### config.mk
export PLATFORM = asap7
export DESIGN_NAME = display_arbiter
export DESIGN_NICKNAME = d
export VERILOG_FILES = /design/src/rtl/display_arbiter.sv
export SDC_FILE = /design/constraint.sdc
export NUM_CORES = 1
export LEC_CHECK = 0
export ABC_AREA = 1
export BUFFER_PORTS_ARGS = -buffer_cell BUFx2_ASAP7_75t_R
export CAP_MARGIN = 20
export CORE_MARGIN = 2.5
export CORE_UTILIZATION = 58
export CORNER = TC
export CTS_BUF_LIST = BUFx8_ASAP7_75t_R
export DETAILED_ROUTE_END_ITERATION = 10
export HOLD_SLACK_MARGIN = 15.0
export PLACE_DENSITY_LB_ADDON = 0.3
export SETUP_SLACK_MARGIN = 40.0
export SLEW_MARGIN = 20
export SYNTH_ARGS = -nofsm -noshare
export SYNTH_HDL_FRONTEND = slang
export SYNTH_SLANG_ARGS = --single-unit
### constraint.sdc
# times in ps, capacitances in fF
create_clock -name clock -period 500 [get_ports clock]
set_input_delay 75 -clock clock [delete_from_list [all_inputs] [get_ports clock]]
set_output_delay 75 -clock clock [all_outputs]
set_load 1 [all_outputs]
### src/rtl/display_arbiter.sv
// display_arbiter: round-robin arbiter that shares one display_signal engine
// among NUM_REQ debug requesters. The winner's word is latched, a start pulse
// is sent, and the requester is acked once the engine reports done again.
// Optional feature macro: DISPLAY_ARB_TIMEOUT_EN (abort a transfer after
// TIMEOUT cycles without done and raise a sticky timeout_err).
module display_arbiter #(
    parameter int NUM_REQ = 4,
    parameter int width   = 16,
    parameter int TIMEOUT = 1024
) (
    input  logic                     clock,
    input  logic                     reset,
    input  logic [NUM_REQ-1:0]       req,
    input  logic [NUM_REQ*width-1:0] req_data,
    output logic [NUM_REQ-1:0]       grant,
    output logic [NUM_REQ-1:0]       ack,
    output logic                     busy,
    output logic [width-1:0]         display_signal_data,
    output logic                     display_signal_start,
    input  logic                     display_signal_done,
    output logic                     timeout_err
);

    localparam int PTR_W = $clog2(NUM_REQ);
    localparam logic [NUM_REQ-1:0] ONE_HOT_BASE = NUM_REQ'(1);

    typedef enum logic [2:0] {
        S_IDLE,
        S_GRANT,
        S_START,
        S_WAIT_BUSY,
        S_WAIT_DONE
    } state_t;

    state_t               r_state;
    state_t               w_stateNext;
    logic [PTR_W-1:0]     r_ptr;
    logic [PTR_W-1:0]     w_ptrNext;
    logic [PTR_W-1:0]     r_win;
    logic [PTR_W-1:0]     w_winNext;
    logic [width-1:0]     r_data;
    logic [width-1:0]     w_dataNext;
    logic [NUM_REQ-1:0]   r_grant;
    logic [NUM_REQ-1:0]   w_grantNext;
    logic [NUM_REQ-1:0]   r_ack;
    logic [NUM_REQ-1:0]   w_ackNext;
    logic                 r_start;
    logic                 w_startNext;
    logic                 r_busy;
    logic                 w_busyNext;

    logic [PTR_W-1:0]     w_arbWin;
    logic [PTR_W-1:0]     w_scanIdx;
    logic                 w_arbFound;
    logic [width-1:0]     w_arbData;
    logic [PTR_W-1:0]     w_winWrap;
    logic                 w_timeoutHit;

    // Rotating priority scan: first set request at ptr, ptr+1, ... wrapping.
    always_comb begin
        w_arbWin   = '0;
        w_arbFound = 1'b0;
        w_scanIdx  = '0;
        for (int i = 0; i < NUM_REQ; i++) begin
            w_scanIdx = PTR_W'((int'(r_ptr) + i) % NUM_REQ);
            if (!w_arbFound && req[w_scanIdx]) begin
                w_arbFound = 1'b1;
                w_arbWin   = w_scanIdx;
            end
        end
    end

    assign w_arbData = req_data[int'(w_arbWin)*width +: width];
    assign w_winWrap = (r_win == PTR_W'(NUM_REQ-1)) ? '0 : r_win + 1'b1;

`ifdef DISPLAY_ARB_TIMEOUT_EN
    // The limit is TIMEOUT-2 so that the abort ack lands exactly TIMEOUT
    // cycles after the start pulse (counter clears on the START cycle and
    // the ack itself is one registered cycle later).
    localparam int COUNT_W = $clog2(TIMEOUT+1);
    localparam logic [COUNT_W-1:0] COUNT_LIMIT = COUNT_W'(TIMEOUT-2);

    logic [COUNT_W-1:0] r_count;
    logic               r_timeoutErr;

    assign w_timeoutHit = (r_count == COUNT_LIMIT);

    // Wait-cycle counter and sticky abort flag.
    always_ff @(posedge clock) begin
        if (reset) begin
            r_count      <= '0;
            r_timeoutErr <= 1'b0;
        end else begin
            if (r_state == S_START) begin
                r_count <= '0;
            end else if (r_state == S_WAIT_BUSY || r_state == S_WAIT_DONE) begin
                r_count <= r_count + 1'b1;
            end
            if (w_timeoutHit && ((r_state == S_WAIT_BUSY) ||
                                 (r_state == S_WAIT_DONE && !display_signal_done))) begin
                r_timeoutErr <= 1'b1;
            end
        end
    end

    assign timeout_err = r_timeoutErr;
`else
    assign w_timeoutHit = 1'b0;
    assign timeout_err  = 1'b0;
`endif

    // Next-state and next-output decode; outputs are registered below.
    always_comb begin
        w_stateNext = r_state;
        w_ptrNext   = r_ptr;
        w_winNext   = r_win;
        w_dataNext  = r_data;
        w_grantNext = '0;
        w_ackNext   = '0;
        w_startNext = 1'b0;
        w_busyNext  = r_busy;
        case (r_state)
            S_IDLE: begin
                w_busyNext = 1'b0;
                // The ack cycle is not allowed to arbitrate, which leaves
                // one idle (busy low) cycle between back-to-back transfers.
                if ((r_ack == '0) && (req != '0) && display_signal_done) begin
                    w_winNext   = w_arbWin;
                    w_dataNext  = w_arbData;
                    w_grantNext = ONE_HOT_BASE << w_arbWin;
                    w_busyNext  = 1'b1;
                    w_stateNext = S_GRANT;
                end
            end
            S_GRANT: begin
                w_startNext = 1'b1;
                w_stateNext = S_START;
            end
            S_START: begin
                w_stateNext = S_WAIT_BUSY;
            end
            S_WAIT_BUSY: begin
                if (w_timeoutHit) begin
                    w_ackNext   = ONE_HOT_BASE << r_win;
                    w_ptrNext   = w_winWrap;
                    w_stateNext = S_IDLE;
                end else if (!display_signal_done) begin
                    w_stateNext = S_WAIT_DONE;
                end
            end
            S_WAIT_DONE: begin
                if (display_signal_done || w_timeoutHit) begin
                    w_ackNext   = ONE_HOT_BASE << r_win;
                    w_ptrNext   = w_winWrap;
                    w_stateNext = S_IDLE;
                end
            end
            default: begin
                w_stateNext = S_IDLE;
            end
        endcase
    end

    // State, pointer and registered outputs; reset aborts without an ack.
    always_ff @(posedge clock) begin
        if (reset) begin
            r_state <= S_IDLE;
            r_ptr   <= '0;
            r_win   <= '0;
            r_data  <= '0;
            r_grant <= '0;
            r_ack   <= '0;
            r_start <= 1'b0;
            r_busy  <= 1'b0;
        end else begin
            r_state <= w_stateNext;
            r_ptr   <= w_ptrNext;
            r_win   <= w_winNext;
            r_data  <= w_dataNext;
            r_grant <= w_grantNext;
            r_ack   <= w_ackNext;
            r_start <= w_startNext;
            r_busy  <= w_busyNext;
        end
    end

    assign grant                = r_grant;
    assign ack                  = r_ack;
    assign busy                 = r_busy;
    assign display_signal_data  = r_data;
    assign display_signal_start = r_start;

endmodule

# Word level (Yosys, flattened, before mapping)
# Index checks and enable logic that the tools add are counted.
[word_totals] ff_bits=33 inputBits=71 output_inout_bits=27 mem_count=0 elab_cells=69 latch_bits=0 mem_bits_ro=0 mem_bits_rw=0
[classes] mul=0 muxes=22 n_eq_ne=8 n_shift=3 addsub=4 n_reduce_logical=16 n_bitwise=4 order_cmp=4 n_div=0
[op_table] op="$shiftx 64x7->16" count=1
[op_table] op="$pmux 3 s5" count=1
[op_table] op="$lt 2x3->1 const B" count=4
[op_table] op="$mux 2" count=5
[op_table] op="$mux 1" count=9
[op_table] op="$mux 3" count=3
[op_table] op="$bmux 1 s2" count=4
[op_table] op="$shl 1x2->4 const A" count=2
[op_table] op="$eq 3x2->1 const B" count=2
[op_table] op="$ne 2x2->1 const B" count=3
[op_table] op="$reduce_or 3->1" count=2
[op_table] op="$logic_and 1x1->1" count=5
[op_table] op="$add 2x1->2 const B" count=2
[op_table] op="$add 2x2->2 const B" count=2
[op_table] op="$logic_not 4->1" count=1
[op_table] op="$not 1->1" count=4
[op_table] op="$reduce_and 2->1" count=2
[op_table] op="$reduce_bool 4->1" count=1
[op_table] op="$eq 3x1->1 const B" count=1
[op_table] op="$eq 3x3->1 const B" count=1
[op_table] op="$logic_not 1->1" count=3
[op_table] op="$logic_not 3->1" count=1
[op_table] op="$reduce_and 3->1" count=1
[op_table] op="$eq 2x2->1 const B" count=1

# Longest topological paths before layout
# Gate-level depths: netlist (run 1).
[logic_depth] ltp_word=13 mapped_depth=13 mapped_depth_nobuf=12

# Worst setup path before layout (run 1)
# Ideal clock, no wire load.
[synth_path] path_type="flip-flop to flip-flop" startpoint="reg r_ptr[0]" endpoint="reg r_data[0], in the netlist display_signal_data[0]" synth_period_minus_slack_ps=329.3 stages_incl_launch_ff=12 setup_slack_ps=170.7 arrival_ps=308.2 setup_ps=21.1 path_cell_list="DFFHQNx1 -> BUFx6f -> NAND2x1 -> AOI21x1 -> NOR2x2 -> OAI21x1 -> OAI21x1 -> NOR2x2 -> BUFx6f -> AOI21x1 -> NOR2x1 -> AOI21x1"
[synth_between] elab_chain_len=13 elab_cells_between_ends=25 cone_classes="3 x add/sub; 1 x shift; 15 x mux; 6 x reduce/logical"
[synth_lines] item="start, declared" line_no="37" source="logic [PTR_W-1:0] r_ptr;"
[synth_lines] item="start signal, assigned" line_no="177" source="r_ptr <= w_ptrNext;"
[synth_lines] item="branches (longest 11 deep; another with $add 2x1->2)"
[synth_lines] item="$mux 2 *" line_no="66" source="if (!w_arbFound && req[w_scanIdx]) begin"
[synth_lines] item="$shiftx 64x7->16 *" line_no="73" source="assign w_arbData = req_data[int'(w_arbWin)*width +: width];"
[synth_lines] item="end signal, assigned" line_no="179" source="r_data <= w_dataNext;"
[synth_lines] item="end, declared" line_no="41" source="logic [width-1:0] r_data;"
# Mark *: on every way between the ends. The select of a mux whose other input is x is not followed.
# A chain may end at the register's enable or synchronous reset.

# Worst setup path in the final report (run 1)
[layout_path] startpoint="reg r_ptr[0]" endpoint="reg r_data[7], in the netlist display_signal_data[7]"
# The elaborated chain is that of the path after synthesis.

==> reports/results.txt, run 1 <==
The run finished with clean final reports. Summed over all layers, the global routing overflow is 0. At the worst endpoint, the required time is 534 ps.

The critical setup path kind is reg2reg. The tools report the maximum number of pins on one net before global-route repair as 33. Measured against its own limit, the worst slew margin works out to 52.1%. The clock-pin slew on the worst setup and hold paths is 16 ps. The largest incremental delay on the critical path is 73 ps, and the total number of vias is 3,298. The run gives 0 as the final-report setup violation count.

Compared with the post-synthesis result, the final layout area differs by 20.7%. In the layout the commonest cells are 96 x BUFx2_ASAP7_75t_R, 54 x AOI21x1_ASAP7_75t_R, 47 x INVx1_ASAP7_75t_R. The run gives 0 as the remaining antenna violation count.

For the number of buffers created by CTS, the log shows 5. STA classifies the critical path endpoint as a flop. The placed cell area was 48.2 sq um. Counting along the longest clock path gives a buffer depth of 2. The worst register-to-register path begins at r_ptr[0]. Port buffering added 96 buffers.

The top achievable clock speed is 2410 MHz. In this run the core area contains 30 standard-cell rows. Power spread over the standard cell area amounts to 10,100 nW/um^2. The netlist area before placement is 40.8 sq um, and the number of nets produced by synthesis is 418. TritonCTS built the clock tree. Setup repair after global routing left no endpoint under its margin. The final period utilization is 83.0%, and the number of violations of the max-capacitance limit is 0. The most common cell after layout, fill and taps aside is BUFx2_ASAP7_75t_R.

The logs give 0 for the number of pins with negative max-slew slack in the final report and 2.26 ps for the worst clock skew on the final layout. From left edge to right edge, the die measures 13.4 um. The hold violation count in the final report was 0. The routed wire length on M3 is 473 um, and the overall power of the completed layout is 499 uW. The worst hold path begins at req_data[15]. The pre-antenna-repair detailed-routing pass consisted of 4 iterations.

The initial utilization of the core area, before any placement, comes to 60.6%. The routed design could run at a clock period as short as 415 ps. Dividing the detail-routed wire length by the instance count gives 2.07 um. For the final routed database, the setup TNS stands at 0 ps. Sequential cells account for 27.7% of the total power.

The synthesized area per cell is 0.118 sq um. After synthesis, the cell types taking the most area are DFFHQNx1_ASAP7_75t_R 24%, AOI21x1_ASAP7_75t_R 15%, NAND3x1_ASAP7_75t_R 13%, OAI21x1_ASAP7_75t_R 11%, NAND2x1_ASAP7_75t_R 7.9%. Combined global-route utilization of all metal layers: 6.93%. Slowest cell on the critical path: DFFHQNx1_ASAP7_75t_R.

Internal power comes to 268 uW. The count of mapped cells out of synthesis was 347; the measured slew at the worst slew-check pin was 153 ps. The class of the tightest hold or removal check is in2reg.

The primary flip-flop cell chosen by synthesis mapping was DFFHQNx1_ASAP7_75t_R. By instance count, the cell type seen most on the critical path is AOI21x1_ASAP7_75t_R. Tracing the worst setup path back leads to its startpoint at r_ptr[0]. After detailed routing, the number of remaining DRC violations is 0. The net count of the finished layout is 507. The register bit total from synthesis was 33; the routed via count divided by cell count was 6.64.

The area of the placeable core was 67.4 sq um. The iteration-0 DRC count of the detailed router is 54, and the sum of M4 wire segment lengths after detailed routing is 122 um. Via count of the first global-routing pass: 3,223. The half-perimeter wire length of the detailed placement result is 846 um.

The critical path startpoint category was a flop. Clock latency on the worst-skew pair, taken at its later pin, is 48 ps. STA puts the critical path data arrival time at 449 ps. After synthesis, the share of flip-flops with an asynchronous set or reset is 0%. The final layout contains routed wiring with a total length of 1030 um. The post-synthesis cell type with the largest combined area is DFFHQNx1_ASAP7_75t_R. Sequential cells were found to cover 23.6% of the synthesized design area.

The switching part of the total power is 46.4%. The number of antenna diodes in the final layout is 0. The die covers 179 sq um. Walking the worst path, the cells encountered are BUFx3, NAND2x1, AOI21x1, NOR2x2, OAI21x1, OAI21x1, BUFx6f, NAND3x1, AOI21x1, NOR2x1, AOI21x1. For this design the top-level I/O count stands at 98.

The unique cell type count in the Yosys netlist is 28, and the hold buffer count at CTS is 0. The run gives 1 as the number of warning messages in the yosys log. The share of power burned in combinational logic came out at 58.5%. After clock tree synthesis, the repair step resized 0 gates.

The largest driver fanout on the critical path was 24. The tree built by TritonCTS fans out to 33 sinks. The final design instance area without fill is 49.3 sq um. The H-tree was split into 2 levels. In this run the power spent charging and discharging nets is 231 uW. The logs give 338 um for the sum of routed wire segments on M2 and 13.8% for the relative contribution of the clock network to total power. The total setup buffers inserted after CTS is 0. The first global-routing pass estimated 1620 um of wire.

The tools report the cell at the root of the clock tree as BUFx8_ASAP7_75t_R. Routability-driven placement finished with a final weighted congestion of 0.560. The top cell type by area accounts for 23.6% of the synthesized area. Cells with a size suffix above 1 make up 29.7% of the layout. The worst vdd rail ir drop was 2.97 mV; the static leakage was 0.0389 uW. Vertical extent of the die: 13.4 um.
## power groups by stage
stage,sequential (uW),clock (uW),combinational [uW]
global route,140,72.5,307
detailed placement,141,0,292
CTS,138,69.6,293
finish,138,69.0,292
floorplan,138,0,245
global placement,141,0,289
## cell type report
class	count	area [sq um]
multi-input combinational	242	26.8
sequential	33	9.62
tap	60	1.75
fill	378	18.1
tie	1	0.0437
inverter	49	2.19
clock buffer	5	0.875
clock inverter	3	0.262
timing repair buffer	104	7.76
## cell usage after synthesis, types with 2 or more instances
master                number
AND2x2_ASAP7_75t_R         3
AND3x1_ASAP7_75t_R         9
AND4x1_ASAP7_75t_R         5
AO21x1_ASAP7_75t_R        18
AOI21x1_ASAP7_75t_R       54
BUFx2_ASAP7_75t_R          9
BUFx3_ASAP7_75t_R          6
BUFx6f_ASAP7_75t_R         6
DFFHQNx1_ASAP7_75t_R      33
INVx1_ASAP7_75t_R         47
NAND2x1_ASAP7_75t_R       37
NAND2x2_ASAP7_75t_R        3
NAND3x1_ASAP7_75t_R       32
NOR2x1_ASAP7_75t_R        28
NOR2x2_ASAP7_75t_R         2
OA211x2_ASAP7_75t_R        2
OA21x2_ASAP7_75t_R         4
OAI21x1_ASAP7_75t_R       37
OR3x1_ASAP7_75t_R          2
OR4x1_ASAP7_75t_R          2
## flip-flops by register name, summed over array words and instances (netlist names)
name                  count
ack                       4
busy                      1
display_signal_data      16
display_signal_start      1
grant                     4
r_ptr                     2
r_state                   3
r_win                     2
## cells by family after synthesis
logic type      Yosys count  synth area share [%]
compound gates          116                  31.7
xor+xnor                  1                 0.393
buf+inv                  71                  10.7
flops                    33                  23.6
other cells               1                 0.107
simple gates            125                  33.5
## worst max-delay path: cells and delay by family (launching register included)
family / cells / cell delay (ps)
AND/OR/NAND/NOR: 4 / 86
AO/OA/AOI/OAI: 5 / 136
flip-flops: 1 / 73
buffers and inverters: 2 / 96
## worst paths after layout
check	endpoint	depth (start not counted)	slack, ps
setup / recovery	display_signal_data[7]	11	85
hold / removal	display_signal_data[15]	5	64
setup reg to reg	display_signal_data[7]	11	85
hold reg to reg	display_signal_start	1	66
## metrics by stage
stage,hold WS [ps],cells,utilization [%],setup slack [ps]
detailed placement,65.9,489,71.5,87.9
global route,64.4,497,73.2,70.0
CTS,64.3,497,73.2,90.4
global placement,64.8,489,71.5,95.5
floorplan,62.4,347,-,171
finish,64.4,497,73.2,85.2
## routing by layer
metal | vias up | GRT usage [%]
M6 | 0 | 0
M7 | - | 0
M4 | 69 | 3.33
M1 | 1324 | -
M2 | 1683 | 13.5
M5 | 2 | 3.80
M3 | 220 | 13.3
Note: power is estimated with default switching activity, not from simulation.
==> run 2: changes to the inputs <==
--- a/config.mk
+++ b/config.mk
@@ -9,7 +9,7 @@
 export BUFFER_PORTS_ARGS = -buffer_cell BUFx2_ASAP7_75t_R
 export CAP_MARGIN = 20
 export CORE_MARGIN = 2.5
-export CORE_UTILIZATION = 58
+export CORE_UTILIZATION = 49
 export CORNER = TC
 export CTS_BUF_LIST = BUFx8_ASAP7_75t_R
 export DETAILED_ROUTE_END_ITERATION = 10
==> constraint.sdc (replaced) <==
# times in ps, capacitances in fF
create_clock -name clock -period 380 [get_ports clock]
set_input_delay 57 -clock clock [delete_from_list [all_inputs] [get_ports clock]]
set_output_delay 57 -clock clock [all_outputs]
set_load 1 [all_outputs]
==> run 2 against run 1 <==
  * Critical path depth increased by 3
  * First-iteration DRC count decreased by 37%
  * Critical path type unchanged
  * Flip-flop and latch count unchanged
  * Critical endpoint is now display_signal_data[11]
==> reports/results.txt, run 2 (same netlist as run 1, synthesis figures left out) <==
The run finished with clean final reports. The library cells used most frequently in the layout, excluding fill and tap cells, are 96 x BUFx2_ASAP7_75t_R, 54 x AOI21x1_ASAP7_75t_R, 46 x INVx1_ASAP7_75t_R. For the internal portion of total power, the log shows 395 uW (+48%).

The sum of M4 wire segment lengths after detailed routing was 104 um (-15%). The run gives 50.5% (-10 points) as the starting density of the core. The run gives 80.8 sq um (+20%) as the area of the placeable core. The tools report the hold violation count in the final report as 0 (unchanged). The final period utilization was 90.0% (+7.1 points); the total number of H-tree levels was 2 (unchanged). The cell sitting at the root of the clock tree is a BUFx8_ASAP7_75t_R. Worst vdd rail ir drop: 3.92 mV (+32%). The logs give 98 (unchanged) for the number of placed I/O pins and 0 (unchanged) for the hold buffer count at CTS. The remaining antenna violation count is 0 (unchanged). The run gives 74.2% (+22 points) as the tightest slew margin relative to the limit. The number of buffers created by CTS is 5 (unchanged), and the vertical extent of the die is 14.1 um (+5.5%). Setup repair after global routing could not meet its margin everywhere. The number of I/O port buffers was 96 (unchanged). The global placer's final weighted congestion came out at 0.547 (-2.4%).

The maximum number of pins on one net before global-route repair is 33 (unchanged), and the clock insertion delay at the later pin of the skew report is 48 ps (about the same). The worst setup path is of the reg2reg kind. The top achievable clock speed is 2920 MHz (+21%), and the largest driver fanout on the critical path is 8 (-67%). The post-route core utilization is 65.7% (-7.5 points), and the area added between synthesis and finish is 30.1%. The tools report the total area of sequential cells as 9.62 sq um (unchanged).

The layout filler cell count came out at 444 (+17%). Worst clock skew on the final layout: 1.79 ps (-0.469 ps). The tools report the aggregate negative setup slack as 0 ps (unchanged). The logs give 61.7% (+3.2 points) for the share of power burned in combinational logic and 34 (-37%) for the iteration-0 DRC count of the detailed router. The logs give 2 (unchanged) for the largest buffer count on any clock path and 0 (unchanged) for the remaining design rule violation count. The time the worst path needs with I/O delays and setup works out to 342 ps (-72.7 ps). The routed wire length on M3 was 480 um (+1.5%); the relative contribution of sequential cells to total power was 25.4% (-2.3 points). The run gives 1540 um (-4.8%) as the first-pass GRT wire length.

STA classifies the critical path endpoint as a flop. The tools report the required arrival time at the worst endpoint as 416 ps (-118 ps). The routed via count divided by cell count is 6.48 (-2.4%), and the number of sinks handled by clock tree synthesis is 33 (unchanged). The detailed-route wire length per cell was 2.03 um (-1.9%); the total number of vias was 3,413 (+3.5%).

The sum of routed wire length over all layers is 1070 um (+4.0%). TritonCTS built the clock tree. The logs give 0 (unchanged) for the antenna diode count and 12.9% (-0.9 points) for the relative contribution of the clock network to total power. The total grt overflow was 0 (unchanged); the measured slew at the worst slew-check pin was 82.6 ps (-70.7 ps).

The die outline width was 14.1 um (+5.5%). The power density normalized to cell area was 13,400 nW/um^2 (+32%). The net switching power is 316 uW (+37%), and the switching part of the total power is 44.5% (-1.9 points). The layout cell share with drive strength beyond 1 was 34.3% (+4.5 points); the worst path arrival time was 378 ps (-71 ps).

The tools report the half-perimeter wire length of the detailed placement result as 837 um (-0.99%). The critical path startpoint category was a flop. The footprint of the multi-input gates was 27.1 sq um (+0.92%); the sum of routed wire segments on M2 was 363 um (+7.4%).

The logs give 33 (+10%) for the row count and 0 (unchanged) for the number of pins with negative max-slew slack in the final report. The via count of the first global-routing pass is 3,160 (-2.0%). The class of the tightest hold or removal check is in2reg. The static leakage was 0.0463 uW (+19%); the combined global-route utilization of all metal layers was 6.09% (-0.84 points). Final-report setup violation count: 0 (unchanged). The flip-flop count of the largest register, all copies and words added was 16 (unchanged). The run gives 4 (unchanged) as the first-pass iteration count of the detailed router.

Leaving out fill and tap cells, the most frequent cell in the layout is BUFx2_ASAP7_75t_R. The final net count came out at 531 (+4.7%). The logs give 0 (unchanged) for the number of violations of the max-capacitance limit and 200 sq um (+11%) for the die outline area. The clock-pin slew on the worst setup and hold paths came out at 16 ps (about the same).
[run 2: worst max-delay path, cell delays in order (launching register included)]
cell and delay (ps):
DFFHQNx1_ASAP7_75t_R 70, INVx3_ASAP7_75t_R 28, BUFx6f_ASAP7_75t_R 23, NAND2x1_ASAP7_75t_R 9
NAND2x1_ASAP7_75t_R 18, NAND2x1_ASAP7_75t_R 16, NOR2x1_ASAP7_75t_R 19, OAI21x1_ASAP7_75t_R 17
NAND2x2_ASAP7_75t_R 26, BUFx6f_ASAP7_75t_R 24, BUFx12f_ASAP7_75t_R 18, NAND3x1_ASAP7_75t_R 13
AOI21x1_ASAP7_75t_R 17, NOR2x1_ASAP7_75t_R 16, AOI21x1_ASAP7_75t_R 12
[run 2: path summary, 6_finish.rpt]
check	startpoint	end	slack (ps)	cells past startpoint
setup / recovery	r_ptr[0]	display_signal_data[11]	38	14
hold / removal	req_data[15]	display_signal_data[15]	45	5
setup reg to reg	r_ptr[0]	display_signal_data[11]	38	14
hold reg to reg	r_state[2]	display_signal_start	66	1
[run 2: cell type report]
cell class / count / area share, %
Timing Repair Buffer: 128 / 21.0
Tap cell: 66 / 3.62
Tie cell: 1 / 0.0823
Multi-Input combinational cell: 242 / 50.9
Inverter: 49 / 4.17
Clock buffer: 5 / 1.65
Clock inverter: 3 / 0.494
Sequential cell: 33 / 18.1
[run 2: layer usage]
layer | part of all wire [%] | GRT usage [%]
M2 | 34 | 11.8
M3 | 45 | 11.3
M4 | 9.7 | 2.61
M5 | 11 | 4.23
M6 | 0 | 0
M7 | 0 | 0
[run 2: per-stage QoR]
stage | area, sq um | setup WS, ps | hold WS, ps | total power, uW | std cells
after detailed placement | 48.8 | 20.5 | 65.5 | 574 | 498
final | 53.1 | 37.9 | 45.4 | 712 | 527
after floorplan | 40.8 | 50.7 | 62.4 | 504 | 347
after global placement | 48.8 | 25.3 | 65.2 | 571 | 498
after global routing | 53.1 | 26.8 | 46.4 | 741 | 527
after CTS | 50.6 | 38.3 | 45.1 | 672 | 510
[run 2: power groups by stage]
stage               clock [uW]  sequential [uW]  combinational, uW
detailed placement           0              184                390
CTS                       91.9              181                399
finish                    91.5              181                439
global placement             0              184                386
floorplan                    0              182                323
global route              96.6              183                462
[run 2: what timing repair did]
action	CTS	global route
pin swaps	2	4
setup buffers	4	13
cloned	0	4
setup endpoints to repair	16	16
gates resized for setup	6	26
==> run 3: changes to the inputs <==
--- a/config.mk
+++ b/config.mk
@@ -8,8 +8,10 @@
 export ABC_AREA = 1
 export BUFFER_PORTS_ARGS = -buffer_cell BUFx2_ASAP7_75t_R
 export CAP_MARGIN = 20
+export CELL_PAD_IN_SITES_DETAIL_PLACEMENT = 0
+export CELL_PAD_IN_SITES_GLOBAL_PLACEMENT = 1
 export CORE_MARGIN = 2.5
-export CORE_UTILIZATION = 49
+export CORE_UTILIZATION = 37
 export CORNER = TC
 export CTS_BUF_LIST = BUFx8_ASAP7_75t_R
 export DETAILED_ROUTE_END_ITERATION = 10
==> run 3 against run 2 <==
  * Fmax grew 1.5%
  * Wire length grew 6.2%
  * Sequential power is essentially flat
  * Critical path depth shrank 3
  * Combinational power shrank 3%
==> reports/results.txt, run 3 (same netlist as run 1, synthesis figures left out) <==
The top achievable clock speed was 2970 MHz (+1.5%); the combined global-route utilization of all metal layers was 5.38% (-0.71 points). The antenna diode count is 0 (unchanged). Aggregate negative setup slack: 0 ps (unchanged).

For the first-pass iteration count of the detailed router, the log shows 4 (unchanged). The run gives 107 sq um (+32%) as the area of the placeable core. The routed via count divided by cell count is 6.34 (-2.2%), and the starting density of the core is 38.2% (-12 points).

The critical path capture point type was a flop. The tightest slew margin relative to the limit came out at 71.3% (-2.8 points). The run gives 49.2 sq um (+0.84%) as the placed cell area.

The logs give 33 (unchanged) for the maximum number of pins on one net before global-route repair and 575 (+30%) for the layout filler cell count. Final hold slack: 46.0 ps (+0.620 ps). The half-perimeter wire length of the detailed placement result is 901 um (+7.6%). The die outline width was 15.5 um (+9.7%); the largest buffer count on any clock path was 2 (unchanged). Die outline area: 240 sq um (+20%). The worst vdd rail ir drop was 4.95 mV (+26%).

By startpoint and endpoint, the worst setup path is classified as reg2reg. The tightest min-delay check is of the in2reg type. The worst setup path is launched from a flop. Remaining antenna violation count: 0 (unchanged). TritonCTS built the clock tree.

The library cell used most frequently in the layout, excluding fill and tap cells, is BUFx2_ASAP7_75t_R. The measured slew at the worst slew-check pin works out to 91.7 ps (+9.11 ps). The layout cell share with drive strength beyond 1 was 33.9% (-0.36 points); the global placer's final weighted congestion was 0.546 (-0.16%). The power density normalized to cell area is 13,300 nW/um^2 (-0.97%). The number of sinks handled by clock tree synthesis is 33 (unchanged), and the static leakage is 0.0460 uW (-0.80%).

Number of pins with negative max-slew slack in the final report: 0 (unchanged). The tools report the worst clock skew on the final layout as 2.52 ps (+0.726 ps). The iteration-0 DRC count of the detailed router was 42 (+24%). The run gives 530 (-0.19%) as the final net count. Highest metal layer with signal wires: M5. The final non-filler cell total was 536 (+1.7%); the number of placed I/O pins was 98 (unchanged). The number of buffers created by CTS is 5 (unchanged), and the total area of sequential cells is 9.62 sq um (unchanged). The run gives 0 (unchanged) as the remaining design rule violation count. The detailed-route wire length per cell was 2.12 um (+4.4%). The tools report the routed wire length on M3 as 506 um (+5.4%). The final period utilization is 88.7% (-1.3 points). The sum of routed wire length over all layers is 1140 um (+6.2%).

The sum of routed wire segments on M2 is 411 um (+13%), and the total number of H-tree levels is 2 (unchanged). The tools report the via count of the first global-routing pass as 3,260 (+3.2%). The largest driver fanout on the critical path was 10 (+2); the final-report setup violation count was 0 (unchanged). The run gives 3,396 (-0.50%) as the total number of vias.

Vertical extent of the die: 15.5 um (+9.7%). The worst path arrival time is 372 ps (-6 ps), and the total grt overflow is 0 (unchanged). The sum of M4 wire segment lengths after detailed routing came out at 99 um (-4.8%). The number of I/O port buffers came out at 96 (unchanged). The time the worst path needs with I/O delays and setup was 337 ps (-4.92 ps).

For the footprint of the multi-input gates, the log shows 27.1 sq um (unchanged). The clock-pin slew on the worst setup and hold paths works out to 16 ps (about the same). The run finished with clean final reports. Setup repair after global routing could not meet its margin everywhere. The logs give 0 (unchanged) for the hold buffer count at CTS and 0 (unchanged) for the hold violation count in the final report. The area added between synthesis and finish is 30.1% (unchanged), and the row count is 38 (+15%).

The required arrival time at the worst endpoint was 414 ps (about the same). The first-pass GRT wire length came out at 1680 um (+9.0%). The run gives 0 (unchanged) as the number of violations of the max-capacitance limit. Instance count after placement with tap cells included: 508 (+2.0%). For the final design instance area without fill, the log shows 53.1 sq um (unchanged). The cell at the root of the clock tree is BUFx8_ASAP7_75t_R.

The clock insertion delay at the later pin of the skew report came out at 48 ps (about the same). Flip-flop count of the largest register, all copies and words added: 16 (unchanged). In the layout the commonest cells are 96 x BUFx2_ASAP7_75t_R, 54 x AOI21x1_ASAP7_75t_R, 47 x INVx1_ASAP7_75t_R.
-- run 3: cell type report --
| type | count | share of cell area (%) |
|---|---|---|
| timing repair buffer | 127 | 20.3 |
| inverter | 49 | 4.14 |
| tap | 76 | 4.17 |
| clock buffer | 6 | 1.98 |
| clock inverter | 2 | 0.302 |
| multi-input combinational | 242 | 50.9 |
| tie | 1 | 0.0823 |
| sequential | 33 | 18.1 |
-- run 3: power by group --
part	switching [uW]	total, uW	internal (uW)	leakage [uW]
combinational	251	427	176	0.0370
sequential	20.4	181	161	0.00737
clock	41.2	97.1	55.8	0.00161
-- run 3: path summary, 6_finish.rpt --
check / start / cells past startpoint / slack, ps / end
worst min-delay path: req_data[15] / 5 / 46 / display_signal_data[15]
worst max register to register: r_ptr[0] / 11 / 43 / display_signal_data[14]
worst min register to register: r_state[2] / 1 / 66 / display_signal_start
worst max-delay path: r_ptr[0] / 11 / 43 / display_signal_data[14]
-- run 3: metal layers --
layer,up-vias,global-route usage (%)
M1,1369,-
M2,1755,10.6
M3,188,9.92
M4,84,2.37
M5,0,3.54
M6,0,0
M7,-,0
-- run 3: metrics by stage --
step                      power (uW)  setup slack, ps  utilization, %
after floorplan                  504             50.7               -
after global placement           578             27.2            46.0
after detailed placement         581             23.9            46.0
after CTS                        697             41.6            48.4
after global routing             736             30.6            49.7
final                            705             42.8            49.7
-- run 3: timing repair --
action,CTS,global route
endpoints found under the setup margin,16,17
setup buffers,10,5
cloned,0,5
gates resized for setup,9,17
pin swaps,3,7
-- run 3: worst max-delay path, stage by stage (launching register included) --
cell and delay [ps]:
DFFHQNx1_ASAP7_75t_R 66, BUFx6f_ASAP7_75t_R 33, NAND2x1_ASAP7_75t_R 22, AOI21x1_ASAP7_75t_R 22, NOR2x2_ASAP7_75t_R 24, OAI21x1_ASAP7_75t_R 21, OAI21x1_ASAP7_75t_R 36, BUFx10_ASAP7_75t_R 37
NAND3x1_ASAP7_75t_R 13, AOI21x1_ASAP7_75t_R 17, NOR2x1_ASAP7_75t_R 15, AOI21x1_ASAP7_75t_R 12
